`config.mk`:
```
export PLATFORM = asap7
export DESIGN_NAME = seg_scan_ctrl
export DESIGN_NICKNAME = d
export VERILOG_FILES = /design/src/rtl/seg_pkg.sv /design/src/rtl/seg_bcd_decode.sv /design/src/rtl/seg_scan_ctrl.sv
export SDC_FILE = /design/constraint.sdc
export NUM_CORES = 1
export LEC_CHECK = 0
export ABC_AREA = 1
export BUFFER_PORTS_ARGS = -buffer_cell BUFx2_ASAP7_75t_R
export CAP_MARGIN = 20
export CORE_ASPECT_RATIO = 0.6
export CORE_MARGIN = 1.2
export CORE_UTILIZATION = 50
export CORNER = TC
export CTS_BUF_LIST = BUFx16f_ASAP7_75t_R
export DETAILED_ROUTE_END_ITERATION = 10
export GPL_TIMING_DRIVEN = 0
export PLACE_DENSITY = 0.8
export SETUP_SLACK_MARGIN = 5.0
export SYNTH_ARGS = -nofsm -noshare
export SYNTH_HDL_FRONTEND = slang
export SYNTH_SLANG_ARGS = --single-unit
```
`constraint.sdc`:
```
# times in ps, capacitances in fF
create_clock -name clk -period 638 [get_ports clk]
set_input_delay 31.9 -clock clk [delete_from_list [all_inputs] [get_ports clk]]
set_output_delay 31.9 -clock clk [all_outputs]
set_load 2 [all_outputs]
```
`src/rtl/seg_pkg.sv`:
```
// ---------------------------------------------------------------------------
// seg_pkg
//   Shared definitions for the 7-segment scan controller: the scan FSM state
//   type, the all-dark segment code and the BCD segment lookup table.
//   Segment codes are active-low, bit order {g,f,e,d,c,b,a}.
// ---------------------------------------------------------------------------
package seg_pkg;

    typedef enum logic [1:0] {
        ST_DARK = 2'd0,
        ST_SCAN = 2'd1,
        ST_GAP  = 2'd2
    } seg_state_e;

    localparam logic [6:0] SEG_BLANK = 7'h7F;

    // Entry n is the active-low pattern for decimal digit n.
    localparam logic [6:0] SEG_TABLE [10] = '{
        7'h40, 7'h79, 7'h24, 7'h30, 7'h19,
        7'h12, 7'h02, 7'h78, 7'h00, 7'h10
    };

    // True for codes that have a glyph; 10..15 are shown blank.
    function automatic logic is_bcd(input logic [3:0] code);
        return (code <= 4'd9);
    endfunction

endpackage

```
`src/rtl/seg_bcd_decode.sv`:
```
// ---------------------------------------------------------------------------
// seg_bcd_decode
//   Combinational BCD to 7-segment decoder, active-low outputs.
//   Codes 10..15 decode to the all-dark pattern.
// Ports
//   i_bcd    in   4   BCD code of the digit being displayed
//   o_seg_n  out  7   active-low segments {g,f,e,d,c,b,a}
// ---------------------------------------------------------------------------
module seg_bcd_decode
    import seg_pkg::*;
(
    input  logic [3:0] i_bcd,
    output logic [6:0] o_seg_n
);

    always_comb begin
        o_seg_n = SEG_BLANK;
        if (is_bcd(i_bcd)) begin
            o_seg_n = SEG_TABLE[i_bcd];
        end
    end

endmodule

```
`src/rtl/seg_scan_ctrl.sv`:
```
// ---------------------------------------------------------------------------
// seg_scan_ctrl
//   Time-multiplexed scan controller for NUM_DIGITS common-anode digits that
//   share one BCD decoder. A new digit vector is taken over a valid/ready
//   handshake into a pending buffer and only copied into the displayed
//   (shadow) digits at a frame boundary, so a frame never mixes old and new
//   values. Each digit is lit for DWELL cycles, followed by GAP_CYC all-dark
//   cycles to suppress ghosting.
//
// Build option
//   SEG_SCAN_LZB_EN : when defined, leading zeros are blanked (digit i>0 whose
//                     value and all higher digits are zero keeps its anode
//                     off during its slot). Digit 0 is never blanked.
//
// Ports
//   clk          in   1             clock, rising edge
//   rst          in   1             synchronous active-high reset
//   en           in   1             0 = display dark, scan parked at digit 0
//   load_valid   in   1             load_data valid
//   load_ready   out  1             controller can accept load_data
//   load_data    in   4*NUM_DIGITS  BCD digits, [3:0] = digit 0 (LSD)
//   seg_n        out  7             active-low segments {g,f,e,d,c,b,a}
//   an_n         out  NUM_DIGITS    active-low anodes, an_n[i] = digit i
//   frame_start  out  1             pulse on entry to the digit-0 slot
// ---------------------------------------------------------------------------
module seg_scan_ctrl
    import seg_pkg::*;
#(
    parameter int NUM_DIGITS = 4,
    parameter int DWELL      = 50000,
    parameter int GAP_CYC    = 16
) (
    input  logic                    clk,
    input  logic                    rst,
    input  logic                    en,
    input  logic                    load_valid,
    output logic                    load_ready,
    input  logic [4*NUM_DIGITS-1:0] load_data,
    output logic [6:0]              seg_n,
    output logic [NUM_DIGITS-1:0]   an_n,
    output logic                    frame_start
);

    localparam int IDX_W = (NUM_DIGITS > 1) ? $clog2(NUM_DIGITS) : 1;
    localparam int DW_W  = (DWELL > 1)      ? $clog2(DWELL)      : 1;
    localparam int GAP_W = (GAP_CYC > 1)    ? $clog2(GAP_CYC)    : 1;

    localparam logic [IDX_W-1:0] IDX_LAST = IDX_W'(NUM_DIGITS - 1);
    localparam logic [DW_W-1:0]  DW_LAST  = DW_W'(DWELL - 1);
    localparam logic [GAP_W-1:0] GAP_LAST = GAP_W'((GAP_CYC > 0) ? (GAP_CYC - 1) : 0);

    // Registered state
    seg_state_e                r_state;
    logic [IDX_W-1:0]          r_idx;
    logic [DW_W-1:0]           r_dwell;
    logic [GAP_W-1:0]          r_gap;
    logic [3:0]                r_shadow [NUM_DIGITS];
    logic [4*NUM_DIGITS-1:0]   r_pending_data;
    logic                      r_pending;
    logic                      r_committed;
    logic                      r_frame_start;

    // Next-state and decode wires
    seg_state_e                w_state_nxt;
    logic [IDX_W-1:0]          w_idx_nxt;
    logic [IDX_W-1:0]          w_idx_inc;
    logic [DW_W-1:0]           w_dwell_nxt;
    logic [GAP_W-1:0]          w_gap_nxt;
    logic                      w_wrap;
    logic                      w_commit;
    logic                      w_accept;
    logic                      w_entry0;
    logic [3:0]                w_cur_digit;
    logic [6:0]                w_seg_dec;
    logic [NUM_DIGITS-1:0]     w_blank;
    logic                      w_lit;

    // Ready is simply "pending buffer empty": it drops the cycle after an
    // accept and returns the cycle after the pending data is committed.
    assign load_ready = ~r_pending;
    assign w_accept   = load_valid & load_ready;

    assign w_idx_inc  = (r_idx == IDX_LAST) ? '0 : r_idx + 1'b1;

    always_comb begin
        w_state_nxt = r_state;
        w_idx_nxt   = r_idx;
        w_dwell_nxt = r_dwell;
        w_gap_nxt   = r_gap;
        w_wrap      = 1'b0;

        if (!en) begin
            w_state_nxt = ST_DARK;
            w_idx_nxt   = '0;
            w_dwell_nxt = '0;
            w_gap_nxt   = '0;
        end else begin
            case (r_state)
                ST_DARK: begin
                    // Nothing meaningful to show until the first commit.
                    if (r_committed) begin
                        w_state_nxt = ST_SCAN;
                        w_idx_nxt   = '0;
                        w_dwell_nxt = '0;
                    end
                end

                ST_SCAN: begin
                    if (r_dwell == DW_LAST) begin
                        w_dwell_nxt = '0;
                        if (GAP_CYC == 0) begin
                            w_state_nxt = ST_SCAN;
                            w_idx_nxt   = w_idx_inc;
                            w_wrap      = (r_idx == IDX_LAST);
                        end else begin
                            w_state_nxt = ST_GAP;
                            w_gap_nxt   = '0;
                        end
                    end else begin
                        w_dwell_nxt = r_dwell + 1'b1;
                    end
                end

                ST_GAP: begin
                    if (r_gap == GAP_LAST) begin
                        w_state_nxt = ST_SCAN;
                        w_idx_nxt   = w_idx_inc;
                        w_gap_nxt   = '0;
                        w_wrap      = (r_idx == IDX_LAST);
                    end else begin
                        w_gap_nxt = r_gap + 1'b1;
                    end
                end

                default: begin
                    w_state_nxt = ST_DARK;
                    w_idx_nxt   = '0;
                    w_dwell_nxt = '0;
                    w_gap_nxt   = '0;
                end
            endcase
        end
    end

    // Pending data moves to the display either straight away while dark, or
    // at the wrap from the last digit back to digit 0 (frame boundary).
    assign w_commit = r_pending & ((r_state == ST_DARK) | w_wrap);

    // Any transition that lands on the digit-0 slot starts a frame; staying
    // in the digit-0 slot while dwelling does not.
    assign w_entry0 = (w_state_nxt == ST_SCAN) && (w_idx_nxt == '0)
                      && ((r_state != ST_SCAN) || w_wrap);

    always_ff @(posedge clk) begin
        if (rst) begin
            r_state       <= ST_DARK;
            r_idx         <= '0;
            r_dwell       <= '0;
            r_gap         <= '0;
            r_pending     <= 1'b0;
            r_committed   <= 1'b0;
            r_frame_start <= 1'b0;
            for (int i = 0; i < NUM_DIGITS; i++) begin
                r_shadow[i] <= 4'hF;
            end
        end else begin
            r_state       <= w_state_nxt;
            r_idx         <= w_idx_nxt;
            r_dwell       <= w_dwell_nxt;
            r_gap         <= w_gap_nxt;
            r_frame_start <= w_entry0;

            if (w_commit) begin
                r_committed <= 1'b1;
                for (int i = 0; i < NUM_DIGITS; i++) begin
                    r_shadow[i] <= r_pending_data[4*i +: 4];
                end
            end

            // An accept in the same cycle as a commit refills the buffer,
            // so the accept takes priority over the clear.
            if (w_accept) begin
                r_pending <= 1'b1;
            end else if (w_commit) begin
                r_pending <= 1'b0;
            end
        end
    end

    // Payload register: only written on accept, needs no reset.
    always_ff @(posedge clk) begin
        if (w_accept) begin
            r_pending_data <= load_data;
        end
    end

`ifdef SEG_SCAN_LZB_EN
    // Walk down from the most significant digit; a digit is blanked while
    // it and everything above it are zero. Digit 0 is excluded.
    always_comb begin : lzb_blk
        logic v_zero_above;
        v_zero_above = 1'b1;
        w_blank      = '0;
        for (int i = NUM_DIGITS - 1; i >= 1; i--) begin
            v_zero_above = v_zero_above && (r_shadow[i] == 4'd0);
            w_blank[i]   = v_zero_above;
        end
    end
`else
    assign w_blank = '0;
`endif

    // Single shared decoder, fed by the digit currently being scanned.
    assign w_cur_digit = r_shadow[r_idx];

    seg_bcd_decode u_decode (
        .i_bcd   (w_cur_digit),
        .o_seg_n (w_seg_dec)
    );

    assign w_lit = (r_state == ST_SCAN) && !w_blank[r_idx];

    always_comb begin
        an_n = '1;
        if (w_lit) begin
            an_n[r_idx] = 1'b0;
        end
    end

    assign seg_n       = w_lit ? w_seg_dec : SEG_BLANK;
    assign frame_start = r_frame_start;

endmodule

```
==> run summary, run 1 <==
Root Driver: BUFx16f
Cts repair resizes: 0
Post-synth cell types: 28
Post-CTS Hold Buffers: 0
Crit path from: r_idx[0]$_SDFF_PP0_
Max-slew violations: 0
Max Root-Sink Buffers: 2
Worst Path Required: 606 ps
Most frequent cells in the layout: DFFHQNx1, INVx1, NOR2x1
Setup Skew: 3.46 ps
Crit-path cells: BUFx3 > INVx3 > NOR2x2 > AOI22x1 > AND3x1 > INVx1 > OR3x1 > NAND2x2 > BUFx2
Fin cells: 439
Initial DRC count: 43
TritonCTS clock tree: done
Synth warnings: 1
Seq/Total Area, Yosys: 39.1%
DR pass1 iterations: 4
Grt total ovfl: 0
Top Ports: 33
Clock period minus worst slack: 354 ps
Post-placement cell count: 423
Max Cap Violations: 0
Setup tns final: 0 ps
CP max FO: 9
Syn_area_per_cell: 0.130 um2
CP bufs+invs: 4
Routed WL: 796 um
Primary FF master, synth: DFFHQNx1
Die Y: 9.67 um
Largest net degree at the start of global routing: 12
Clock sink count: 59
Final setup viols: 0
Leakage power: 0.0489 uW
RSZ-0062 raised after global routing: no
Most common cell after layout, fill and taps aside: DFFHQNx1
Dpl hpwl: 616 um
Fmax: 2820 MHz
Via count: 3017
Layout cell share with drive strength beyond 1: 25.8%
Hold_sp: load_data[15]
Outcome: finished clean
Crit path kind: reg -> out
Delay-heaviest family, CP: simple AND/OR/NAND/NOR gates
Die ar.: 140 um2
H-tree Lvls: 3
Worst skew pair latency: 46 ps
Die W: 14.5 um
P&R area growth vs syn: 18.6%
Ratio of final minimum period to clock period: 55.5%
Port bufs: 32
Drt drc: 0
Slew margin rel.: 68.7%
Fillers: 395
Row count: 26
Area of the core: 84.5 um2
Mapped Nets: 359
Number of global-route vias before repair: 2867
Nets@finish: 402
PwrDens: 6830 nW/um2
Postcts setup bufs: 0
Antenna Nets Post-Route: 0
VDD IR max: 2.08 mV
Slew of the pin with the lowest slew margin: 100 ps
First-pass GRT wire length: 1.32 mm
Ant diodes: 0
Fraction of registers with async set/reset: 0%
Yosys reg bits: 59
CP Launch Type: flop
Via-to-Cell Ratio: 6.87
Critical Path AT: 322 ps
Starting Density: 52.1%
Synth Instances: 339
CTS buffer count: 9
CP max stage cell: AND3x1
Wire per inst: 1.81 um
HP Class: in -> reg
Crit path largest cell delay: 50 ps
Synth Cell Area: 44.0 um2
Reg clk slew, reported paths: 11 ps
GPL Wtd Cong: 0.561
Final hold vios: 0
Crit path capture type: primary output
R2R Path Start: r_state[1]$_SDFF_PP0_
GRT Overall Usage: 7.58%
-- sequential cells by signal (all words and copies together) (netlist names) --
| register | flops |
|---|---|
| r_dwell | 16 |
| r_pending_data | 16 |
| r_shadow | 16 |
| r_gap | 4 |
| r_idx | 2 |
| r_state | 2 |
| frame_start | 1 |
| r_committed | 1 |
| r_pending | 1 |
-- cell usage after synthesis (8+ instances only) --
cell type / instances / area, um2
AND2x2: 8 / 0.700
AND3x1: 8 / 0.700
AO21x1: 34 / 2.97
AOI21x1: 14 / 1.63
AOI22x1: 20 / 2.92
DFFHQNx1: 59 / 17.2
INVx1: 45 / 1.97
NAND2x1: 27 / 2.36
NOR2x1: 41 / 3.59
OAI21x1: 16 / 1.87
OR3x1: 11 / 0.962
-- report_power, final --
part	switching [uW]	total [uW]	internal [uW]	leakage (uW)
sequential	6.89	129	122	0.0131
combinational	19.1	32.8	13.7	0.0290
clock	54.7	195	140	0.00680
-- per-stage QoR --
step / hold slack (ps) / instance area, um2 / setup WS (ps) / util (%) / total power (uW)
2_1_floorplan: 40.1 / 44.0 / 367 / - / 157
3_3_place_gp: 54.0 / 47.9 / 337 / 56.6 / 163
3_5_place_dp: 53.4 / 47.9 / 334 / 56.6 / 164
4_1_cts: 5.67 / 52.2 / 283 / 61.7 / 357
5_1_grt: 5.13 / 52.2 / 270 / 61.7 / 364
6_report: 7.11 / 52.2 / 284 / 61.7 / 356
-- worst paths after layout --
path	to	slack (ps)	cells after the start
worst min register to register	r_shadow[1][0]$_SDFFCE_PN1P_	53	1
worst max register to register	r_dwell[4]$_SDFFE_PP0P_	345	7
worst max-delay path	seg_n[2]	284	9
worst min-delay path	r_pending_data[15]$_DFFE_PP_	7	2
-- cells by family (layout without fill, tap and decap cells) --
| logic type | after synthesis | after routing | synth area share, % |
|---|---|---|---|
| flip-flops | 59 | 59 | 39.1 |
| AND/OR/NAND/NOR | 116 | 116 | 26.3 |
| buffers and inverters | 62 | 110 | 8.22 |
| XOR/XNOR | 1 | 1 | 0.364 |
| AO/OA/AOI/OAI | 101 | 101 | 26.0 |
-- worst register-to-register path, stage by stage (launching register included) --
cell	delay (ps)
DFFHQNx1	73
INVx1	27
NOR2x1	18
BUFx2	39
OAI21x1	41
AOI21x1	36
INVx2	25
AOI211x1	18
-- layer usage --
layer	GRT usage, %	wire, um	vias to the layer above
M1	-	-	1204
M2	19.0	368	1613
M3	11.7	312	174
M4	3.91	89	26
M5	2.63	24	0
M6	0	0	0
M7	0	0	-
-- layout make-up --
class	instances	area [um2]	share of cell area, %
timing repair buffer	32	2.33	4.47
buffer	12	1.31	2.51
sequential	59	17.2	33.0
clock buffer	13	4.17	7.99
multi-input combinational	218	23.2	44.4
inverter	50	2.30	4.41
tap	52	1.52	2.91
clock inverter	3	0.175	0.335
(Power assumes the default switching activity.)
==> inputs of run 2 (changes only) <==
==> constraint.sdc (replaced) <==
# times in ps, capacitances in fF
create_clock -name clk -period 360 [get_ports clk]
set_input_delay 18 -clock clk [delete_from_list [all_inputs] [get_ports clk]]
set_output_delay 18 -clock clk [all_outputs]
set_load 2 [all_outputs]
==> run summary, run 2 (synthesis gave the netlist of run 1 again) <==
Storage element area: 17.2 um2 (unchanged)
Sw power: 145 uW (+80%)
Area of the core: 84.5 um2 (unchanged)
Drt drc: 0 (unchanged)
CP max stage cell: AND3x1
Die Y: 9.67 um (unchanged)
Layout cell share with drive strength beyond 1: 29.0% (+3.1 points)
Grt total ovfl: 0 (unchanged)
Crit path capture type: primary output
Via-to-Cell Ratio: 6.78 (-1.3%)
Cts repair resizes: 0 (unchanged)
CTS buffer count: 9 (unchanged)
Clock sink count: 59 (unchanged)
Final hold vios: 0 (unchanged)
Root Driver: BUFx16f
Nets@finish: 419 (+4.2%)
Wire per inst: 1.77 um (-2.4%)
Hold path cells: 3 (+1)
PnR worst setup slack: 18.9 ps (-265 ps)
DR pass1 iterations: 4 (unchanged)
Setup Slack @ Placement: 63.8 ps (-270 ps)
Worst skew pair latency: 47 ps (about the same)
Fin util: 63.2% (+1.5 points)
FF-to-FF setup slack: 67 ps (-278 ps)
Via count: 3093 (+2.5%)
Setup Skew: 4.51 ps (+1.05 ps)
M3 routed wirelength: 315 um (+0.96%)
M4 wire len: 83 um (-6.7%)
Die W: 14.5 um (unchanged)
CP max FO: 9 (unchanged)
Fin cells: 456 (+3.9%)
Max Root-Sink Buffers: 2 (unchanged)
First-pass GRT wire length: 1.33 mm (+0.99%)
Largest net degree at the start of global routing: 12 (unchanged)
HP Class: in -> reg
Max-slew violations: 0 (unchanged)
Hold_sp: load_data[6]
Antenna Nets Post-Route: 0 (unchanged)
VDD IR max: 3.67 mV (+76%)
RR Endpoint: r_dwell[4]$_SDFFE_PP0P_
Gate power share: 9.6% (+0.4 points)
Port bufs: 32 (unchanged)
GRT Overall Usage: 7.65% (+0.072 points)
CP bufs+invs: 4 (unchanged)
DRT M2 WL: 379 um (+3.0%)
Initial DRC count: 70 (+63%)
Reg2reg path depth: 7 (unchanged)
PwrDens: 11900 nW/um2 (+74%)
Fillers: 389 (-1.5%)
Fmax: 2930 MHz
Delay-heaviest family, CP: simple AND/OR/NAND/NOR gates
Largest regs: r_dwell (16), r_pending_data (16), r_shadow (16)
Row count: 26 (unchanged)
Most common cell after layout, fill and taps aside: DFFHQNx1
Clock Power Share: 54.5% (-0.2 points)
Final setup viols: 0 (unchanged)
Crit path largest cell delay: 50 ps (about the same)
Share of power burned in registers: 35.9% (-0.2 points)
Hold Path Sink: r_pending_data[6]$_DFFE_PP_
R2R Path Start: r_state[1]$_SDFF_PP0_
Top Ports: 33 (unchanged)
Outcome: finished clean
Total power: 636 uW (+78%)
H-tree Lvls: 3 (unchanged)
TritonCTS clock tree: done
Post-CTS Hold Buffers: 17 (+17)
Critical Path AT: 323 ps (about the same)
Routed WL: 807 um (+1.4%)
Crit-path cells: BUFx3 > INVx3 > NOR2x2 > AOI22x1 > AND3x1 > INVx1 > OR3x1 > NAND2x2 > BUFx2
Postcts setup bufs: 0 (unchanged)
P&R area growth vs syn: 21.4%
Die ar.: 140 um2 (unchanged)
Multi-input combinational cell area: 23.2 um2 (unchanged)
Max Cap Violations: 0 (unchanged)
Clock period minus worst slack: 341 ps
Leakage power: 0.0501 uW (+2.4%)
RSZ-0062 raised after global routing: no
Reg clk slew, reported paths: 11 ps (about the same)
Dpl hpwl: 616 um (unchanged)
Ratio of final minimum period to clock period: 94.7%
Worst Path Required: 342 ps (-264 ps)
Setup tns final: 0 ps (unchanged)
Crit path kind: reg -> out
Most frequent cells in the layout: DFFHQNx1, BUFx2, INVx1
Post-placement cell count: 423 (unchanged)
Cell-internal power: 490 uW (+78%)
Slew of the pin with the lowest slew margin: 101 ps (+1.02 ps)
Number of global-route vias before repair: 2919 (+1.8%)
GPL Wtd Cong: 0.561 (unchanged)
Starting Density: 52.1% (unchanged)
Slew margin rel.: 68.4% (-0.32 points)
Ant diodes: 0 (unchanged)
CP Launch Type: flop
Switching Share: 22.8% (+0.16 points)
run 2: changes by cell type in the layout (fill, tap and decap cells not counted):
cell   delta
BUFx2    +17
run 2: worst max path at each step:
stage / depth (start not counted) / slack, ps / endpoint / start
after CTS: 9 / 18 / seg_n[1] / r_idx[0]$_SDFF_PP0_
after global placement: 7 / 64 / r_dwell[4]$_SDFFE_PP0P_ / r_state[1]$_SDFF_PP0_
after global routing: 9 / 6 / seg_n[2] / r_idx[0]$_SDFF_PP0_
after detailed placement: 7 / 64 / r_dwell[4]$_SDFFE_PP0P_ / r_state[1]$_SDFF_PP0_
final: 9 / 19 / seg_n[2] / r_idx[0]$_SDFF_PP0_
after floorplan: 9 / 90 / r_shadow[0][0]$_SDFFCE_PN1P_ / r_gap[0]$_SDFFE_PP0P_
run 2: area by class of cell:
| cell class | instances | share of cell area [%] |
|---|---|---|
| Clock inverter | 3 | 0.327 |
| Clock buffer | 13 | 7.80 |
| Buffer | 12 | 2.46 |
| Sequential cell | 59 | 32.2 |
| Inverter | 50 | 4.31 |
| Timing Repair Buffer | 49 | 6.68 |
| Multi-Input combinational cell | 218 | 43.4 |
| Tap cell | 52 | 2.84 |
run 2: power groups by stage:
stage / Clock (uW) / Sequential (uW) / Combinational [uW]
global placement: 0 / 232 / 57.2
finish: 346 / 228 / 61.3
floorplan: 0 / 230 / 48.0
CTS: 347 / 228 / 61.3
global route: 354 / 229 / 64.7
detailed placement: 0 / 232 / 58.0
run 2: worst min-delay path: stages:
cell    delay (ps)
BUFx2           15
BUFx2           17
AO21x1          19
run 2: layer usage:
layer  vias up  global-route usage [%]  share of wire, %
M1        1237                       -                 -
M2        1665                    19.2                47
M3         161                    11.8                39
M4          30                    3.80                10
M5           0                    2.82               3.6
M6           0                       0                 0
M7           -                       0                 0
run 2: stage by stage:
| stage | hold slack [ps] | area [um2] |
|---|---|---|
| global placement | 42.9 | 47.9 |
| CTS | 8.51 | 53.4 |
| global route | 8.68 | 53.4 |
| floorplan | 26.2 | 44.0 |
| finish | 9.64 | 53.4 |
| detailed placement | 43.0 | 47.9 |
==> inputs of run 3 (changes only) <==
==> constraint.sdc (replaced) <==
# times in ps, capacitances in fF
create_clock -name clk -period 320 [get_ports clk]
set_input_delay 16 -clock clk [delete_from_list [all_inputs] [get_ports clk]]
set_output_delay 16 -clock clk [all_outputs]
set_load 2 [all_outputs]
==> run summary, run 3 (synthesis gave the netlist of run 1 again) <==
Ratio of final minimum period to clock period: 101%
Storage element area: 17.2 um2 (unchanged)
Layout cell share with drive strength beyond 1: 31.2% (+2.3 points)
Routed WL: 810 um (+0.37%)
P&R area growth vs syn: 24.1%
Grt total ovfl: 0 (unchanged)
Multi-input combinational cell area: 23.4 um2 (+0.75%)
Crit path kind: reg -> out
Setup Skew: 3.78 ps (-0.730 ps)
Initial DRC count: 62 (-11%)
Nets@finish: 428 (+2.1%)
Die ar.: 140 um2 (unchanged)
Final hold slack: 7.74 ps (-1.90 ps)
Top Ports: 33 (unchanged)
Root Driver: BUFx16f
CTS buffer count: 9 (unchanged)
H-tree Lvls: 3 (unchanged)
RR Endpoint: r_dwell[4]$_SDFFE_PP0P_
DR pass1 iterations: 4 (unchanged)
R2R Path Start: r_state[1]$_SDFF_PP0_
Slew of the pin with the lowest slew margin: 102 ps (+1.16 ps)
Row count: 26 (unchanged)
Via count: 3095 (+0.065%)
Finished Cell Area: 54.6 um2 (+2.2%)
Die W: 14.5 um (unchanged)
Worst skew pair latency: 47 ps (about the same)
Worst Path Required: 304 ps (-38 ps)
Routing usage on M4: 3.68% (-0.11 points)
Port bufs: 32 (unchanged)
Leakage power: 0.0529 uW (+5.6%)
Reg2reg path depth: 7 (unchanged)
Crit path capture type: primary output
Area of the core: 84.5 um2 (unchanged)
PwrDens: 13100 nW/um2 (+10%)
M2 Usage GRT: 19.7% (+0.48 points)
Clock sink count: 59 (unchanged)
Max-slew violations: 0 (unchanged)
Drt drc: 0 (unchanged)
Via-to-Cell Ratio: 6.66 (-1.9%)
Fin util: 64.6% (+1.4 points)
Clock period minus worst slack: 322 ps
Max Root-Sink Buffers: 2 (unchanged)
Outcome: complete, but fails checks
Slew margin rel.: 68.1% (-0.36 points)
Most common cell after layout, fill and taps aside: DFFHQNx1
Setup Slack @ Placement: 23.8 ps (-40.0 ps)
FF-to-FF setup slack: 27 ps (-40 ps)
Die Y: 9.67 um (unchanged)
Dpl hpwl: 616 um (unchanged)
GRT Overall Usage: 7.78% (+0.12 points)
CP Launch Type: flop
Crit path capture: seg_n[4]
Busiest grt layer: M2
Reg clk slew, reported paths: 11 ps (about the same)
Area after DPL: 47.9 um2 (unchanged)
GR Util M3: 12.0% (+0.28 points)
Fmax: 3110 MHz
Final hold vios: 0 (unchanged)
CP max FO: 9 (unchanged)
Ant diodes: 0 (unchanged)
Largest net degree at the start of global routing: 12 (unchanged)
GPL Wtd Cong: 0.561 (unchanged)
Crit path from: r_idx[1]$_SDFF_PP0_
Max Cap Violations: 0 (unchanged)
PnR worst setup slack: -1.83 ps (-20.7 ps)
Setup tns final: -5.46 ps (-5.46 ps)
Final setup viols: 6 (+6)
Wire per inst: 1.74 um (-1.6%)
Number of global-route vias before repair: 2940 (+0.72%)
Largest regs: r_dwell (16), r_pending_data (16), r_shadow (16)
Failing checks: setup timing
First-pass GRT wire length: 1.35 mm (+1.7%)
VDD IR max: 4.21 mV (+15%)
Hold path cells: 3 (unchanged)
Antenna Nets Post-Route: 0 (unchanged)
Critical Path AT: 306 ps (-17 ps)
TritonCTS clock tree: done
Starting Density: 52.1% (unchanged)
Most frequent cells in the layout: DFFHQNx1, BUFx2, INVx1
RSZ-0062 raised after global routing: yes
HP Class: in -> reg
Fillers: 377 (-3.1%)
-- run 3: final cells by class --
type | count | share of cell area (%)
clock inverter | 3 | 0.320
tap | 52 | 2.78
multi-input combinational | 218 | 42.8
sequential | 59 | 31.5
timing repair buffer | 58 | 8.14
clock buffer | 13 | 7.63
inverter | 50 | 4.35
buffer | 12 | 2.51
-- run 3: timing repair --
item,in CTS,in global routing
setup endpoints to repair,7,7
setup buffers,8,0
pin swaps,10,1
hold buffers,17,0
endpoints found under the hold margin,17,0
gates cloned,1,0
resized for setup,15,1
-- run 3: per-stage QoR --
stage | power [uW] | instances
finish | 717 | 465
floorplan | 313 | 339
CTS | 718 | 465
detailed placement | 326 | 423
global placement | 325 | 423
global route | 731 | 465
-- run 3: where the power goes --
part / switching, uW / internal (uW)
Clock: 110 / 279
Sequential: 13.7 / 243
Combinational: 39.6 / 31.7
Total: 163 / 554
-- run 3: per-layer routing --
layer | routed length (um) | vias to the layer above
M1 | - | 1256
M2 | 385 | 1652
M3 | 314 | 159
M4 | 82 | 28
M5 | 27 | 0
M6 | 0 | 0
M7 | 0 | -
-- run 3: how the worst min path moves through the flow --
| stage | startpoint | endpoint | slack, ps |
|---|---|---|---|
| CTS | load_data[6] | r_pending_data[6]$_DFFE_PP_ | 7 |
| global route | load_data[6] | r_pending_data[6]$_DFFE_PP_ | 7 |
| detailed placement | load_data[9] | r_pending_data[9]$_DFFE_PP_ | 41 |
| floorplan | load_data[0] | r_pending_data[0]$_DFFE_PP_ | 24 |
| global placement | load_data[7] | r_pending_data[7]$_DFFE_PP_ | 41 |
| finish | load_data[15] | r_pending_data[15]$_DFFE_PP_ | 8 |
-- run 3: critical path, stage by stage, from the launching register on --
cell and delay [ps]:
DFFHQNx1 53, BUFx6f 24, INVx3 15, OR3x1 39, NAND3x2 26, NOR2x1 17, OA21x2 27, BUFx6f 23
NAND2x2 12, BUFx3 20
